The PDK used here is IHP SG13G2 with a modified .lib file: the timing, capacitance and power values were changed, while the .lef, .gds and wire RC files are unchanged. All results below are for the modified .lib, and differ from what the original PDK gives.

$ cat src/rtl/lsu_mem_master.sv
// Load/store initiator between the MEM stage and the data-memory port.
// Accepts one request at a time, drives the memory for one cycle and returns a registered response.

package lsu_mem_pkg;
    localparam logic [2:0] MEM_LB  = 3'b000;
    localparam logic [2:0] MEM_LH  = 3'b001;
    localparam logic [2:0] MEM_LW  = 3'b010;
    localparam logic [2:0] MEM_SB  = 3'b011;
    localparam logic [2:0] MEM_LBU = 3'b100;
    localparam logic [2:0] MEM_LHU = 3'b101;
    localparam logic [2:0] MEM_SH  = 3'b110;
    localparam logic [2:0] MEM_SW  = 3'b111;
endpackage

module lsu_mem_master
    import lsu_mem_pkg::*;
#(
    parameter int ADDR_WIDTH = 32,
    parameter int DATA_WIDTH = 32
) (
    input  logic                  clk,
    input  logic                  rst,
    input  logic                  req_valid,
    output logic                  req_ready,
    input  logic                  req_is_store,
    input  logic [2:0]            req_funct3,
    input  logic [ADDR_WIDTH-1:0] req_base,
    input  logic [11:0]           req_offset,
    input  logic [DATA_WIDTH-1:0] req_wdata,
    output logic                  resp_valid,
    input  logic                  resp_ready,
    output logic [DATA_WIDTH-1:0] resp_rdata,
    output logic                  resp_err,
    output logic [1:0]            resp_cause,
    output logic [ADDR_WIDTH-1:0] resp_addr,
    output logic                  mem_wr_en,
    output logic [2:0]            mem_op,
    output logic [ADDR_WIDTH-1:0] mem_addr,
    output logic [DATA_WIDTH-1:0] mem_data_wr,
    input  logic [DATA_WIDTH-1:0] mem_data_rd
);

    typedef enum logic [1:0] {IDLE, ACCESS, RESP} state_t;

    state_t state_q, state_d;

    logic [ADDR_WIDTH-1:0] ea;
    logic [2:0]            op_map;
    logic                  illegal;
    logic                  misaligned;
    logic [1:0]            cause;
    logic                  accept;

    logic [2:0]            op_q, op_d;
    logic                  is_store_q, is_store_d;
    logic [ADDR_WIDTH-1:0] resp_addr_q, resp_addr_d;
    logic [DATA_WIDTH-1:0] resp_rdata_q, resp_rdata_d;
    logic                  resp_err_q, resp_err_d;
    logic [1:0]            resp_cause_q, resp_cause_d;
    logic [ADDR_WIDTH-1:0] mem_addr_q, mem_addr_d;
    logic [DATA_WIDTH-1:0] mem_data_wr_q, mem_data_wr_d;

    // Request decode: effective address, op mapping, legality and alignment.
    always_comb begin
        ea         = req_base + {{(ADDR_WIDTH-12){req_offset[11]}}, req_offset};
        op_map     = MEM_LW;
        illegal    = 1'b0;
        misaligned = 1'b0;
        if (req_is_store) begin
            case (req_funct3)
                3'b000:  op_map = MEM_SB;
                3'b001:  op_map = MEM_SH;
                3'b010:  op_map = MEM_SW;
                default: illegal = 1'b1;
            endcase
        end else begin
            case (req_funct3)
                3'b000:  op_map = MEM_LB;
                3'b001:  op_map = MEM_LH;
                3'b010:  op_map = MEM_LW;
                3'b100:  op_map = MEM_LBU;
                3'b101:  op_map = MEM_LHU;
                default: illegal = 1'b1;
            endcase
        end
        case (req_funct3[1:0])
            2'b01:   misaligned = ea[0];
            2'b10:   misaligned = |ea[1:0];
            default: misaligned = 1'b0;
        endcase
        if (illegal) begin
            cause = 2'b11;
        end else if (misaligned) begin
            cause = req_is_store ? 2'b10 : 2'b01;
        end else begin
            cause = 2'b00;
        end
    end

    assign accept = (state_q == IDLE) && req_valid;

    always_ff @(posedge clk or posedge rst) begin
        if (rst) begin
            state_q <= IDLE;
        end else begin
            state_q <= state_d;
        end
    end

    always_comb begin
        state_d = state_q;
        case (state_q)
            IDLE: begin
                if (accept) begin
                    state_d = (cause == 2'b00) ? ACCESS : RESP;
                end
            end
            ACCESS:  state_d = RESP;
            RESP: begin
                if (resp_ready) begin
                    state_d = IDLE;
                end
            end
            default: state_d = IDLE;
        endcase
    end

    always_comb begin
        req_ready  = (state_q == IDLE) && !rst;
        resp_valid = (state_q == RESP);
        mem_wr_en  = (state_q == ACCESS) && is_store_q;
        mem_op     = (state_q == ACCESS) ? op_q : MEM_LW;
    end

    // mem_addr/mem_data_wr are only reloaded for legal accesses so they hold otherwise.
    always_comb begin
        op_d          = op_q;
        is_store_d    = is_store_q;
        resp_addr_d   = resp_addr_q;
        resp_rdata_d  = resp_rdata_q;
        resp_err_d    = resp_err_q;
        resp_cause_d  = resp_cause_q;
        mem_addr_d    = mem_addr_q;
        mem_data_wr_d = mem_data_wr_q;
        if (accept) begin
            op_d         = op_map;
            is_store_d   = req_is_store;
            resp_addr_d  = ea;
            resp_rdata_d = '0;
            resp_err_d   = (cause != 2'b00);
            resp_cause_d = cause;
            if (cause == 2'b00) begin
                mem_addr_d = ea;
                if (req_is_store) begin
                    mem_data_wr_d = req_wdata;
                end
            end
        end else if (state_q == ACCESS && !is_store_q) begin
            resp_rdata_d = mem_data_rd;
        end
    end

    always_ff @(posedge clk or posedge rst) begin
        if (rst) begin
            op_q          <= MEM_LW;
            is_store_q    <= 1'b0;
            resp_addr_q   <= '0;
            resp_rdata_q  <= '0;
            resp_err_q    <= 1'b0;
            resp_cause_q  <= 2'b00;
            mem_addr_q    <= '0;
            mem_data_wr_q <= '0;
        end else begin
            op_q          <= op_d;
            is_store_q    <= is_store_d;
            resp_addr_q   <= resp_addr_d;
            resp_rdata_q  <= resp_rdata_d;
            resp_err_q    <= resp_err_d;
            resp_cause_q  <= resp_cause_d;
            mem_addr_q    <= mem_addr_d;
            mem_data_wr_q <= mem_data_wr_d;
        end
    end

    assign resp_addr   = resp_addr_q;
    assign resp_rdata  = resp_rdata_q;
    assign resp_err    = resp_err_q;
    assign resp_cause  = resp_cause_q;
    assign mem_addr    = mem_addr_q;
    assign mem_data_wr = mem_data_wr_q;

endmodule
$ cat config.mk
export PLATFORM = ihp-sg13g2
export DESIGN_NAME = lsu_mem_master
export DESIGN_NICKNAME = d
export VERILOG_FILES = /design/src/rtl/lsu_mem_master.sv
export SDC_FILE = /design/constraint.sdc
export NUM_CORES = 1
export LEC_CHECK = 0
export BUFFER_PORTS_ARGS = -buffer_cell sg13g2_buf_4
export CAP_MARGIN = 5
export CORE_AREA = 18 18 230 233
export DETAILED_ROUTE_END_ITERATION = 8
export DIE_AREA = 0 0 248 251
export GPL_TIMING_DRIVEN = 0
export HOLD_SLACK_MARGIN = 0.08
export LIB_FILES = /design/modified/sg13g2_stdcell_typ_1p20V_25C.lib
export SLEW_MARGIN = 5
export SYNTH_ARGS = -nofsm -noshare
export SYNTH_HDL_FRONTEND = slang
export SYNTH_SLANG_ARGS = --single-unit
export TNS_END_PERCENT = 30
$ cat constraint.sdc
create_clock -name clk -period 8 [get_ports clk]
set_clock_uncertainty 0.1 [all_clocks]
set_input_delay 1.6 -clock clk [delete_from_list [all_inputs] [get_ports clk]]
set_output_delay 1.6 -clock clk [all_outputs]
set_load 0.02 [all_outputs]
$ cat ihp-sg13g2_excerpts/config.mk
# Some lines of ihp-sg13g2/config.mk
# The design's config.mk overrides what is set with ?=.
export DONT_USE_CELLS += \
sg13g2_lgcp_1 \
sg13g2_sighold \
sg13g2_slgcp_1 \
sg13g2_dfrbp_2
export IO_PLACER_V ?= Metal2
export IO_PLACER_H ?= Metal3
export MIN_ROUTING_LAYER    ?= Metal2
export MAX_ROUTING_LAYER    ?= Metal5
$ cat ihp-sg13g2_excerpts/tech.lef
# Some lines of ihp-sg13g2/lef/sg13g2_tech.lef
LAYER Metal2
  TYPE ROUTING ;
  DIRECTION VERTICAL ;
  PITCH 0.48 ;
  WIDTH 0.20 ;
END Metal2
LAYER Metal3
  TYPE ROUTING ;
  DIRECTION HORIZONTAL ;
  PITCH 0.42 ;
  WIDTH 0.20 ;
END Metal3
LAYER Metal4
  TYPE ROUTING ;
  DIRECTION VERTICAL ;
  PITCH 0.48 ;
  WIDTH 0.20 ;
END Metal4
LAYER Metal5
  TYPE ROUTING ;
  DIRECTION HORIZONTAL ;
  PITCH 0.42 ;
  WIDTH 0.20 ;
END Metal5
# Some lines of ihp-sg13g2/lef/sg13g2_stdcell.lef
SITE CoreSite
  CLASS CORE ;
  SIZE 0.48 BY 3.78 ;
END CoreSite
$ cat ihp-sg13g2_excerpts/setRC.tcl
# Some lines of ihp-sg13g2/setRC.tcl
# Resistance in kohm and capacitance in pF, per um of wire. Final timing uses extracted values instead.
set_layer_rc -layer Metal2 -resistance 2.53519E-03 -capacitance 1.69121E-04
set_layer_rc -layer Metal3 -resistance 1.54329E-03 -capacitance 1.82832E-04
set_layer_rc -layer Metal4 -resistance 6.31424E-04 -capacitance 1.66454E-04
set_layer_rc -layer Metal5 -resistance 6.84051E-04 -capacitance 8.57431E-05
set_wire_rc -signal -resistance 2.07259E-03 -capacitance 1.73072E-04
set_wire_rc -clock -resistance 2.48603E-03 -capacitance 1.44812E-04
$ cat ihp-sg13g2_excerpts/modified/cells.lib
/* modified .lib (not the original values) */
/* An excerpt, not the whole library; the values are the modified ones that the flow read. Cells:
   for some kinds of gate, the type with the most instances after synthesis. Some cells of the worst
   setup path after synthesis are included. Delay tables are given for some arcs of that path, cut
   to the rows and columns near its slews and loads. Further tables are examples, with their first
   few index points only. Other cells, attributes and tables are omitted. */
/* /design/modified/sg13g2_stdcell_typ_1p20V_25C.lib (modified) */
library (sg13g2_stdcell_typ_1p20V_25C) {
  delay_model : table_lookup;
  capacitive_load_unit (1,pf);
  leakage_power_unit : "1pW";
  time_unit : "1ns";
  voltage_unit : "1V";
  nom_voltage : 1.2;
  power_lut_template (POWER_7x7ds1) {
    variable_1 : input_transition_time;
    variable_2 : total_output_net_capacitance;
  }
  lu_table_template (TIMING_DELAY_7x7ds1) {
    variable_1 : input_net_transition;
    variable_2 : total_output_net_capacitance;
  }
  power_lut_template (passive_POWER_7x1ds1) {
    variable_1 : input_transition_time;
  }
  cell (sg13g2_a21oi_1) {
    area : 9.072;
    cell_leakage_power : 283.903;
    pin (Y) {
      direction : "output";
      function : "!((A1*A2)+B1)";
      timing () {
        related_pin : "A1";
        timing_sense : negative_unate;
        timing_type : combinational;
        cell_rise (TIMING_DELAY_7x7ds1) {
          index_1 ("0.0186, 0.0966, 0.174");
          index_2 ("0.001, 0.0234, 0.039");
          values ( \
            "0.0492557, 0.187638, 0.282173", \
            "0.0762802, 0.22172, 0.3167", \
            "0.0910734, 0.250375, 0.346563" \
          );
        }
      }
    }
    pin (A1) {
      direction : "input";
      capacitance : 0.00358656;
      rise_capacitance : 0.00355324;
      fall_capacitance : 0.00361988;
    }
    pin (A2) {
      direction : "input";
      capacitance : 0.00362889;
      rise_capacitance : 0.00368403;
      fall_capacitance : 0.00357376;
    }
    pin (B1) {
      direction : "input";
      capacitance : 0.00342517;
      rise_capacitance : 0.00350907;
      fall_capacitance : 0.00334127;
    }
  }
  cell (sg13g2_and2_1) {
    area : 9.072;
    cell_leakage_power : 265.587;
    pin (X) {
      direction : "output";
      function : "(A*B)";
      timing () {
        related_pin : "A";
        timing_sense : positive_unate;
        timing_type : combinational;
        cell_rise (TIMING_DELAY_7x7ds1) {
          index_1 ("0.0186, 0.0966, 0.174");
          index_2 ("0.001, 0.0234, 0.039");
          values ( \
            "0.0576788, 0.117521, 0.155543", \
            "0.0856839, 0.146373, 0.184329", \
            "0.104062, 0.16547, 0.203622" \
          );
        }
      }
    }
    pin (A) {
      direction : "input";
      capacitance : 0.00226288;
      rise_capacitance : 0.00226449;
      fall_capacitance : 0.00226126;
    }
    pin (B) {
      direction : "input";
      capacitance : 0.00225715;
      rise_capacitance : 0.00230465;
      fall_capacitance : 0.00220964;
    }
  }
  cell (sg13g2_buf_1) {
    area : 7.2576;
    cell_leakage_power : 318.816;
    pin (X) {
      direction : "output";
      function : "A";
      timing () {
        related_pin : "A";
        timing_sense : positive_unate;
        timing_type : combinational;
        cell_rise (TIMING_DELAY_7x7ds1) {
          index_1 ("0.0186, 0.0966");
          index_2 ("0.001, 0.0234");
          values ( \
            "0.0581501, 0.134919", \
            "0.0970799, 0.174597" \
          );
        }
      }
    }
    pin (A) {
      direction : "input";
      capacitance : 0.0026708;
      rise_capacitance : 0.00270542;
      fall_capacitance : 0.00263618;
    }
  }
  cell (sg13g2_dfrbpq_1) {
    area : 48.9888;
    cell_leakage_power : 1271.18;
    pin (Q) {
      direction : "output";
      function : "IQ";
      timing () {
        related_pin : "CLK";
        timing_sense : non_unate;
        timing_type : rising_edge;
        cell_rise (TIMING_DELAY_7x7ds1) {
          index_1 ("0.0186, 0.0966, 0.174");
          index_2 ("0.001, 0.0234");
          values ( \
            "0.178196, 0.252574", \
            "0.221027, 0.29606", \
            "0.250289, 0.325185" \
          );
        }
      }
    }
    pin (CLK) {
      direction : "input";
      capacitance : 0.00310204;
      rise_capacitance : 0.00332567;
      fall_capacitance : 0.00284114;
      internal_power () {
        rise_power (passive_POWER_7x1ds1) {
          index_1 ("0.0186, 0.0966, 0.174");
          values ( \
            "0.00938978, 0.00906142, 0.00908386" \
          );
        }
      }
    }
    pin (D) {
      direction : "input";
      capacitance : 0.00158997;
      rise_capacitance : 0.00157867;
      fall_capacitance : 0.00160129;
    }
    pin (RESET_B) {
      direction : "input";
      capacitance : 0.00569706;
      rise_capacitance : 0.00570818;
      fall_capacitance : 0.00568779;
    }
    ff (IQ,IQN) {
      clear : "RESET_B'";
      clocked_on : "CLK";
      next_state : "D";
    }
  }
  cell (sg13g2_inv_1) {
    area : 5.4432;
    cell_leakage_power : 97.655;
    pin (Y) {
      direction : "output";
      function : "!(A)";
      timing () {
        related_pin : "A";
        timing_sense : negative_unate;
        timing_type : combinational;
        cell_rise (TIMING_DELAY_7x7ds1) {
          index_1 ("0.0186, 0.0966, 0.174");
          index_2 ("0.001, 0.0234");
          values ( \
            "0.0180969, 0.0747093", \
            "0.0350534, 0.112094", \
            "0.0435242, 0.141706" \
          );
        }
      }
    }
    pin (A) {
      direction : "input";
      capacitance : 0.0030395;
      rise_capacitance : 0.00309435;
      fall_capacitance : 0.00298465;
    }
  }
  cell (sg13g2_mux2_1) {
    area : 18.144;
    cell_leakage_power : 620.774;
    pin (X) {
      direction : "output";
      function : "(!S*A0)+(S*A1)";
      timing () {
        related_pin : "A0";
        timing_sense : positive_unate;
        timing_type : combinational;
        cell_rise (TIMING_DELAY_7x7ds1) {
          index_1 ("0.0186, 0.0966, 0.174");
          index_2 ("0.001, 0.0234, 0.039");
          values ( \
            "0.0940926, 0.1782, 0.231068", \
            "0.136389, 0.220893, 0.273875", \
            "0.165171, 0.250739, 0.303891" \
          );
        }
      }
      internal_power () {
        related_pin : "S";
        rise_power (POWER_7x7ds1) {
          index_1 ("0.0186, 0.0966, 0.174");
          index_2 ("0.001, 0.0234");
          values ( \
            "0.0107106, 0.0111597", \
            "0.0106028, 0.0110291", \
            "0.010566, 0.0109088" \
          );
        }
      }
    }
    pin (A0) {
      direction : "input";
      capacitance : 0.00367033;
      rise_capacitance : 0.00372637;
      fall_capacitance : 0.00361427;
    }
    pin (A1) {
      direction : "input";
      capacitance : 0.00380769;
      rise_capacitance : 0.00386351;
      fall_capacitance : 0.00375186;
    }
    pin (S) {
      direction : "input";
      capacitance : 0.00666641;
      rise_capacitance : 0.0067275;
      fall_capacitance : 0.00660532;
    }
  }
  cell (sg13g2_nand3_1) {
    area : 9.072;
    cell_leakage_power : 129.034;
    pin (Y) {
      direction : "output";
      function : "!(A*B*C)";
      timing () {
        related_pin : "A";
        timing_sense : negative_unate;
        timing_type : combinational;
        cell_rise (TIMING_DELAY_7x7ds1) {
          index_1 ("0.0186, 0.0966, 0.174");
          index_2 ("0.001, 0.0234");
          values ( \
            "0.0197263, 0.0688281", \
            "0.0379565, 0.101923", \
            "0.0470027, 0.128223" \
          );
        }
      }
    }
    pin (A) {
      direction : "input";
      capacitance : 0.00293737;
      rise_capacitance : 0.00297405;
      fall_capacitance : 0.00290068;
    }
    pin (B) {
      direction : "input";
      capacitance : 0.00306968;
      rise_capacitance : 0.00317721;
      fall_capacitance : 0.00296215;
    }
    pin (C) {
      direction : "input";
      capacitance : 0.00303875;
      rise_capacitance : 0.00316226;
      fall_capacitance : 0.00291525;
    }
  }
  cell (sg13g2_nor2_1) {
    area : 7.2576;
    cell_leakage_power : 189.066;
    pin (Y) {
      direction : "output";
      function : "!(A+B)";
    }
    pin (A) {
      direction : "input";
      capacitance : 0.00264539;
      rise_capacitance : 0.0026206;
      fall_capacitance : 0.00267019;
    }
    pin (B) {
      direction : "input";
      capacitance : 0.00253958;
      rise_capacitance : 0.00260371;
      fall_capacitance : 0.00247545;
    }
  }
  cell (sg13g2_nor3_1) {
    area : 9.072;
    pin (Y) {
      direction : "output";
      function : "!(A+B+C)";
      timing () {
        related_pin : "C";
        timing_sense : negative_unate;
        timing_type : combinational;
        cell_rise (TIMING_DELAY_7x7ds1) {
          index_1 ("0.0186, 0.0966");
          index_2 ("0.001, 0.0234");
          values ( \
            "0.0395784, 0.18425", \
            "0.0575482, 0.20543" \
          );
        }
      }
    }
    pin (A) {
      direction : "input";
      capacitance : 0.00261955;
      rise_capacitance : 0.00258401;
      fall_capacitance : 0.00265508;
    }
    pin (B) {
      direction : "input";
      capacitance : 0.00262937;
      rise_capacitance : 0.00262101;
      fall_capacitance : 0.00263774;
    }
    pin (C) {
      direction : "input";
      capacitance : 0.00252192;
      rise_capacitance : 0.00258928;
      fall_capacitance : 0.00245457;
    }
  }
  cell (sg13g2_o21ai_1) {
    area : 9.072;
    cell_leakage_power : 229.218;
    pin (Y) {
      direction : "output";
      function : "!((A1+A2)*B1)";
      timing () {
        related_pin : "A1";
        timing_sense : negative_unate;
        timing_type : combinational;
        cell_rise (TIMING_DELAY_7x7ds1) {
          index_1 ("0.0186, 0.0966");
          index_2 ("0.001, 0.0234, 0.039");
          values ( \
            "0.0601573, 0.201264, 0.297886", \
            "0.0858135, 0.230429, 0.327305" \
          );
        }
      }
      internal_power () {
        related_pin : "B1";
        rise_power (POWER_7x7ds1) {
          index_1 ("0.0186, 0.0966");
          index_2 ("0.001, 0.0234");
          values ( \
            "0.0017434, 0.00227209", \
            "0.00158552, 0.00202911" \
          );
        }
      }
    }
    pin (A1) {
      direction : "input";
      capacitance : 0.00330412;
      rise_capacitance : 0.0033949;
      fall_capacitance : 0.00321334;
    }
    pin (A2) {
      direction : "input";
      capacitance : 0.00327379;
      rise_capacitance : 0.00345699;
      fall_capacitance : 0.00309059;
    }
    pin (B1) {
      direction : "input";
      capacitance : 0.00314544;
      rise_capacitance : 0.00323363;
      fall_capacitance : 0.00305725;
    }
  }
  cell (sg13g2_or4_1) {
    area : 14.5152;
    cell_leakage_power : 244.495;
    pin (X) {
      direction : "output";
      function : "(A+B+C+D)";
      timing () {
        related_pin : "A";
        timing_sense : positive_unate;
        timing_type : combinational;
        cell_rise (TIMING_DELAY_7x7ds1) {
          index_1 ("0.0186, 0.0966");
          index_2 ("0.001, 0.0234");
          values ( \
            "0.0655235, 0.133075", \
            "0.107311, 0.174714" \
          );
        }
      }
    }
    pin (A) {
      direction : "input";
      capacitance : 0.00245846;
      rise_capacitance : 0.00247097;
      fall_capacitance : 0.00244595;
    }
    pin (B) {
      direction : "input";
      capacitance : 0.00237229;
      rise_capacitance : 0.00240564;
      fall_capacitance : 0.00233896;
    }
    pin (C) {
      direction : "input";
      capacitance : 0.00234117;
      rise_capacitance : 0.0023896;
      fall_capacitance : 0.00229275;
    }
    pin (D) {
      direction : "input";
      capacitance : 0.00226318;
      rise_capacitance : 0.00236224;
      fall_capacitance : 0.00216411;
    }
  }
  cell (sg13g2_xnor2_1) {
    area : 14.5152;
    cell_leakage_power : 362.267;
    pin (Y) {
      direction : "output";
      function : "!(A^B)";
      timing () {
        related_pin : "A";
        timing_sense : non_unate;
        timing_type : combinational;
        cell_rise (TIMING_DELAY_7x7ds1) {
          index_1 ("0.0186, 0.0966, 0.174");
          index_2 ("0.001, 0.0234, 0.039");
          values ( \
            "0.0511323, 0.17523, 0.259766", \
            "0.0770215, 0.205468, 0.290346", \
            "0.0931044, 0.231585, 0.317196" \
          );
        }
      }
    }
    pin (A) {
      direction : "input";
      capacitance : 0.00528448;
      rise_capacitance : 0.00531568;
      fall_capacitance : 0.00525328;
    }
    pin (B) {
      direction : "input";
      capacitance : 0.00478301;
      rise_capacitance : 0.00480303;
      fall_capacitance : 0.00476299;
    }
  }
}
Results with the modified .lib:
======== After elaboration in Yosys (flattened, before gate mapping) ========
Index checks and enable logic that the tools add are counted.
cells by class
  $add $sub $neg .......................... 1
  eq/ne operators ......................... 10
  multiplexer cells ....................... 17
  reduce and logical (&&, ||, !) cells .... 17
operators by type and width
  kind                count
  $mux 32             2
  $add 32x32->32      1
  $mux 2              6
  $pmux 3 s4          1
  $pmux 3 s3          1
  $eq 3x3->1 const B  2
  $mux 3              2
  $pmux 2 s3          1
  $reduce_or 5->1     1
  $eq 2x1->1 const B  2
  $eq 2x2->1 const B  2
  $logic_and 1x1->1   4
  $logic_not 2->1     2
  $reduce_and 2->1    2
  $reduce_bool 2->1   2
  $eq 3x1->1 const B  1
  $eq 3x2->1 const B  1
  $logic_not 3->1     1
  $mux 1              3
  $reduce_and 3->1    1
  $reduce_or 3->1     1
  $logic_not 1->1     2
  $ne 2x1->1 const B  1
  $ne 2x2->1 const B  1
  2 further kinds     2
word-level totals
  flip-flop bits (word level) ............. 137
  bits of input ports ..................... 116
  output and inout port bits .............. 137
  word-level logic and storage cells ...... 54

======== Logic depth before layout (Yosys ltp) ========
  depth after elaboration ................. 9
  depth in mapped cells ................... 12
  depth with buffers taken out ............ 9

======== Worst setup path before layout ========
OpenSTA, ideal clock, no wires.
  path kind ............................... input to output
  from .................................... in rst
  to ...................................... out req_ready
  arrival ................................. 1.757 ns
  required time ........................... 6.300 ns
  slack ................................... 4.543 ns
  stages on the path ...................... 1
  path buffers ............................ 0
  cell sequence ........................... nor3_1
between the ends
  cells in the longest elaborated chain, start to end .. 2
ends and longest elaborated chain
  element                    RTL line  text
  start: declaration         22        input logic rst,
  $logic_not 1->1 (no line)  --
  $logic_and 1x1->1          129       req_ready = (state_q == IDLE) && !rst;
  end: declaration           24        output logic req_ready,
Every way passes these cells.

======== Final worst setup path ========
Ends and elaborated chain as after synthesis.

======== The excerpt's cells in the synthesized netlist ========
cells by type
  library cell                   count  area (µm²)
  dfrbpq_1                       137    6711.5
  mux2_1                         98     1778.1
  o21ai_1                        70     635.0
  nand3_1                        51     462.7
  inv_1                          51     277.6
  xnor2_1                        32     464.5
  nor2_1                         31     225.0
  a21oi_1                        29     263.1
  buf_1                          26     188.7
  nor3_1                         19     172.4
  and2_1                         16     145.2
  or4_1                          5      72.6
  types not in the excerpt (21)  175    1906.5
  total                          740    13302.8

======== Worst setup path after synthesis, arc by arc ========
OpenSTA, ideal clock, no wires.
launch
  path kind ............................... input to output
  arrival at the input port ............... 1.6000 ns
arcs
  library cell  arc   edges       input slew (ns)  output load (pF)  cell delay (ns)
  nor3_1        C->Y  fall->rise  0.0000           0.0200            0.1574
at the end point
  arrival ................................. 1.7574 ns
  required time ........................... 6.3000 ns
  slack ................................... 4.5426 ns

Results with the modified .lib:
==> results by stage <==
Critical path:
- The critical path buffer and inverter count is 2.
- Data arrives at the worst endpoint at 1.90 ns.
- STA classifies the critical path endpoint as an output port.
- The worst stage delay on the critical path is 0.15 ns.
- The kind of cell adding the most delay to the critical path is buffers and inverters.
- The critical path goes through buf_4 -> nor3_1 -> buf_4.
- Among all stages on the critical path, the largest delay is contributed by buf_4.
- In this run the critical register-to-register path is captured at mem_addr[8]$_DFFE_PP0P_.
- For the worst flop-to-flop path, the logic depth is 11.
- The register-to-register setup slack is 5.49 ns.
- The critical path required time is 6.30 ns.
- The worst setup path is launched from a primary input.
- The maximum fanout count along the critical path is 2.
- The kind of critical path is in2out.
- The startpoint identified for the worst register-to-register timing path is state_q[0]$_DFFE_PP0P_.
- The most prevalent standard cell on the critical path is buf_4.

Route:
- For this run, design rule violations remaining after detail routing come to 0.
- The count of nets left with antenna violations once routing finished came out at 0.
- The final layout contains routed wiring with a total length of 36300 µm.
- The number of detailed-routing iterations run before antenna repair is 4.
- Dividing the detail-routed wire length by the instance count gives 33.1 µm.
- The via density per instance is 6.06.
- The initial DRC count is 242.
- The detailed-route via count is 6643.

Clocking:
- The number of buffers created by CTS is 49.
- The clock sink total is 137.
- The clock insertion delay at the later pin of the skew report is 0.47 ns.
- Once the clock tree was built, the setup fixing pass inserted 0 buffers.
- The number of hold buffers added after CTS is 0.
- TritonCTS built the clock tree.
- The clock tree root buffer cell is buf_8.
- The largest buffer count on any clock path is 3.
- Gates resized during post-CTS repair numbered 0.
- The depth of the CTS H-tree is 5.
- Clock-pin slew was measured on the worst setup and hold paths at 0.03 ns.

GRT:
- The initial antenna violation count is 0.
- Across every metal layer, demand over resource in global routing totals 0.0770.
- The via count of the first global-routing pass came to 7087.
- The global-route wire length before repair is 53500 µm.
- The largest net degree at the start of global routing is 17.
- The total global routing overflow is 0.

Place:
- The congestion estimate from routability-driven global placement came to 0.534.
- Once placement completed, the tool counted placed cells totaling 1038.
- Before CTS, the worst setup slack after placement is 4.07 ns.
- The port buffer count is 239.
- After legalization and detailed placement, the total HPWL measured 29700 µm.

Logic synthesis:
- The share of the Yosys chip area taken by registers is 0.505.
- For this run, the number of Yosys warnings is 1.
- Counting every instance in the synthesized netlist gives 740.
- The synthesized area per cell is 18.0 µm².
- The cell area that synthesis handed to floorplanning was 13300 µm².
- The post-synthesis net count is 856.
- The post-synthesis sequential element count is 137.
- The count of cell types in the netlist is 33.

Die:
- The die covers 62200 µm².
- The floorplan step defined a core boundary enclosing 44800 µm².
- The chip width is 248 µm.
- The die extent in y is 251 µm.
- The standard-cell row count is 56.
- The starting utilization of the core area is 0.297.
- The flow inserted 0 tap cells.
- During I/O placement, the number of pins put on the boundary was 253.

Cells and area:
- The utilization of the core after routing is 0.419.
- The area growth from synthesis to layout is 41.2%.
- The number of nets in the layout is 1205.
- The filler cell count is 2722.
- The leading cell type in the layout, fill and taps excluded is buf_4.
- The fraction of layout instances using a drive strength above 1 is 0.297.
- The number of antenna diodes in the final layout is 0.
- Leaving out fill and tap cells, the most frequent cells in the layout are 246 x buf_4, 137 x dfrbpq_1, 98 x mux2_1.
- The number of non-filler instances in the completed layout is 1096.

Min path:
- The worst hold path terminates at op_q[2]$_DFFE_PP0P_.
- The worst min-delay path category is reg2reg.
- The startpoint identified for the worst hold timing path is op_q[2]$_DFFE_PP0P_.
- The instance count along the most critical hold path is 2.

Flow run:
- The max-capacitance violation count is 0.

Timing:
- The max-fanout violation count was 1.
- The final sum of negative setup slack is 0 ns.
- Setup repair after global routing left no endpoint under its margin.
- Timing would allow up to 277 MHz.
- Setup violations remaining at the end of the flow were counted as 0.
- For the pin with the worst max-slew slack, the measured transition is 0.413 ns.
- The max-slew violation total from the final report came to 0.
- In the finished design, the share of the clock period the worst path needs comes to 0.450.
- The final period demand of the worst path is 3.60 ns.
- The slack of the critical path is 4.40 ns.
- Headroom to the max-slew limit came out at 0.835.
- The final-report hold violation count was 0.

Status:
- The checks that failed: max-fanout violations.
- The flow ran to the end, but the final reports show violations.

Power:
- The peak supply drop is 2.65 mV.
- The leakage power figure is 3.82 µW.
- For this design the ratio of total power to cell area is 158 nW/µm².
## worst max-delay path by stage
| stage | from | to | slack [ns] | cells past startpoint |
|---|---|---|---|---|
| 5_1_grt | rst | req_ready | 4.36 | 3 |
| 4_1_cts | rst | req_ready | 4.37 | 3 |
| 3_3_place_gp | rst | mem_addr[9]$_DFFE_PP0P_ | 2.64 | 2 |
| 3_5_place_dp | req_offset[1] | mem_addr[9]$_DFFE_PP0P_ | 4.07 | 12 |
| 2_1_floorplan | rst | is_store_q$_DFFE_PP0P_ | 3.70 | 1 |
| 6_report | rst | req_ready | 4.40 | 3 |
## sequential cells by signal, summed over array words and instances (netlist names)
register / cells
state_q: 2
mem_addr: 32
resp_cause: 2
resp_addr: 32
op_q: 3
resp_err: 1
mem_data_wr: 32
resp_rdata: 32
is_store_q: 1
## area by class of cell
cell class	count	area [µm²]	share of cell area
multi-input cells	500	5750	0.306
repair buffers	298	3900	0.207
clock buffers	58	1590	0.0844
plain buffers	50	546	0.0291
inverters	53	292	0.0155
flip-flops and latches	137	6710	0.357
## kinds of logic after synthesis
| kind of cell | share of synthesized area |
|---|---|
| AND/OR/NAND/NOR | 0.167 |
| XOR/XNOR | 0.0436 |
| AO/OA/AOI/OAI | 0.0885 |
| buffers and inverters | 0.0630 |
| multiplexers | 0.134 |
| flip-flops | 0.505 |
## metal layers
layer / GRT usage / wire length (µm) / vias to the layer above
Metal1: - / - / 3397
Metal2: 0.173 / 17400 / 3167
Metal3: 0.138 / 18500 / 79
Metal4: 0 / 410 / 0
Metal5: 0 / 0 / -
## cell usage after synthesis
library cell,number,area share
mux2_1,98,0.13
nand3_1,51,0.035
nor2_1,31,0.017
inv_1,51,0.021
buf_1,26,0.014
a22oi_1,11,0.0090
nor4_1,10,0.0082
a21o_1,8,0.0076
buf_4,7,0.0076
inv_2,2,0.0011
or4_2,1,0.0012
o21ai_1,70,0.048
and4_2,1,0.0012
or2_1,5,0.0034
buf_2,10,0.0068
a21oi_1,29,0.020
and4_1,2,0.0022
and2_1,16,0.011
or4_1,5,0.0055
nand4_1,17,0.014
xnor2_1,32,0.035
nand2_1,46,0.025
nand2b_1,3,0.0020
nor2b_1,11,0.0075
or3_1,4,0.0038
or2_2,1,0.00082
nand3b_1,6,0.0057
nor3_1,19,0.013
buf_8,7,0.012
a221oi_1,4,0.0044
dfrbpq_1,137,0.50
xor2_1,8,0.0087
and3_1,11,0.011
## per-stage QoR
step / hold slack, ns / power (µW) / cell area (µm²)
final: 0.197 / 2960 / 18800
after global routing: 0.214 / 3110 / 18800
after CTS: 0.200 / 2990 / 18800
after detailed placement: 0.190 / 2270 / 17200
after global placement: 0.189 / 2250 / 16800
after floorplan: 0.177 / 1800 / 13300
## power breakdown
part           internal (µW)  total, µW  switching, µW
Combinational            431        936            504
Sequential              1180       1320            138
Clock                    414        710            293
Total                   2030       2960            935
## worst register-to-register path, stage by stage (launching register included)
cell and delay, ns:
dfrbpq_1 0.26, nor2_1 0.10, and2_1 0.10, buf_4 0.12, buf_1 0.25, nand2_1 0.08, buf_1 0.13, buf_1 0.23
inv_2 0.17, buf_2 0.18, buf_1 0.37, mux2_1 0.30
(Power assumes the default switching activity.)
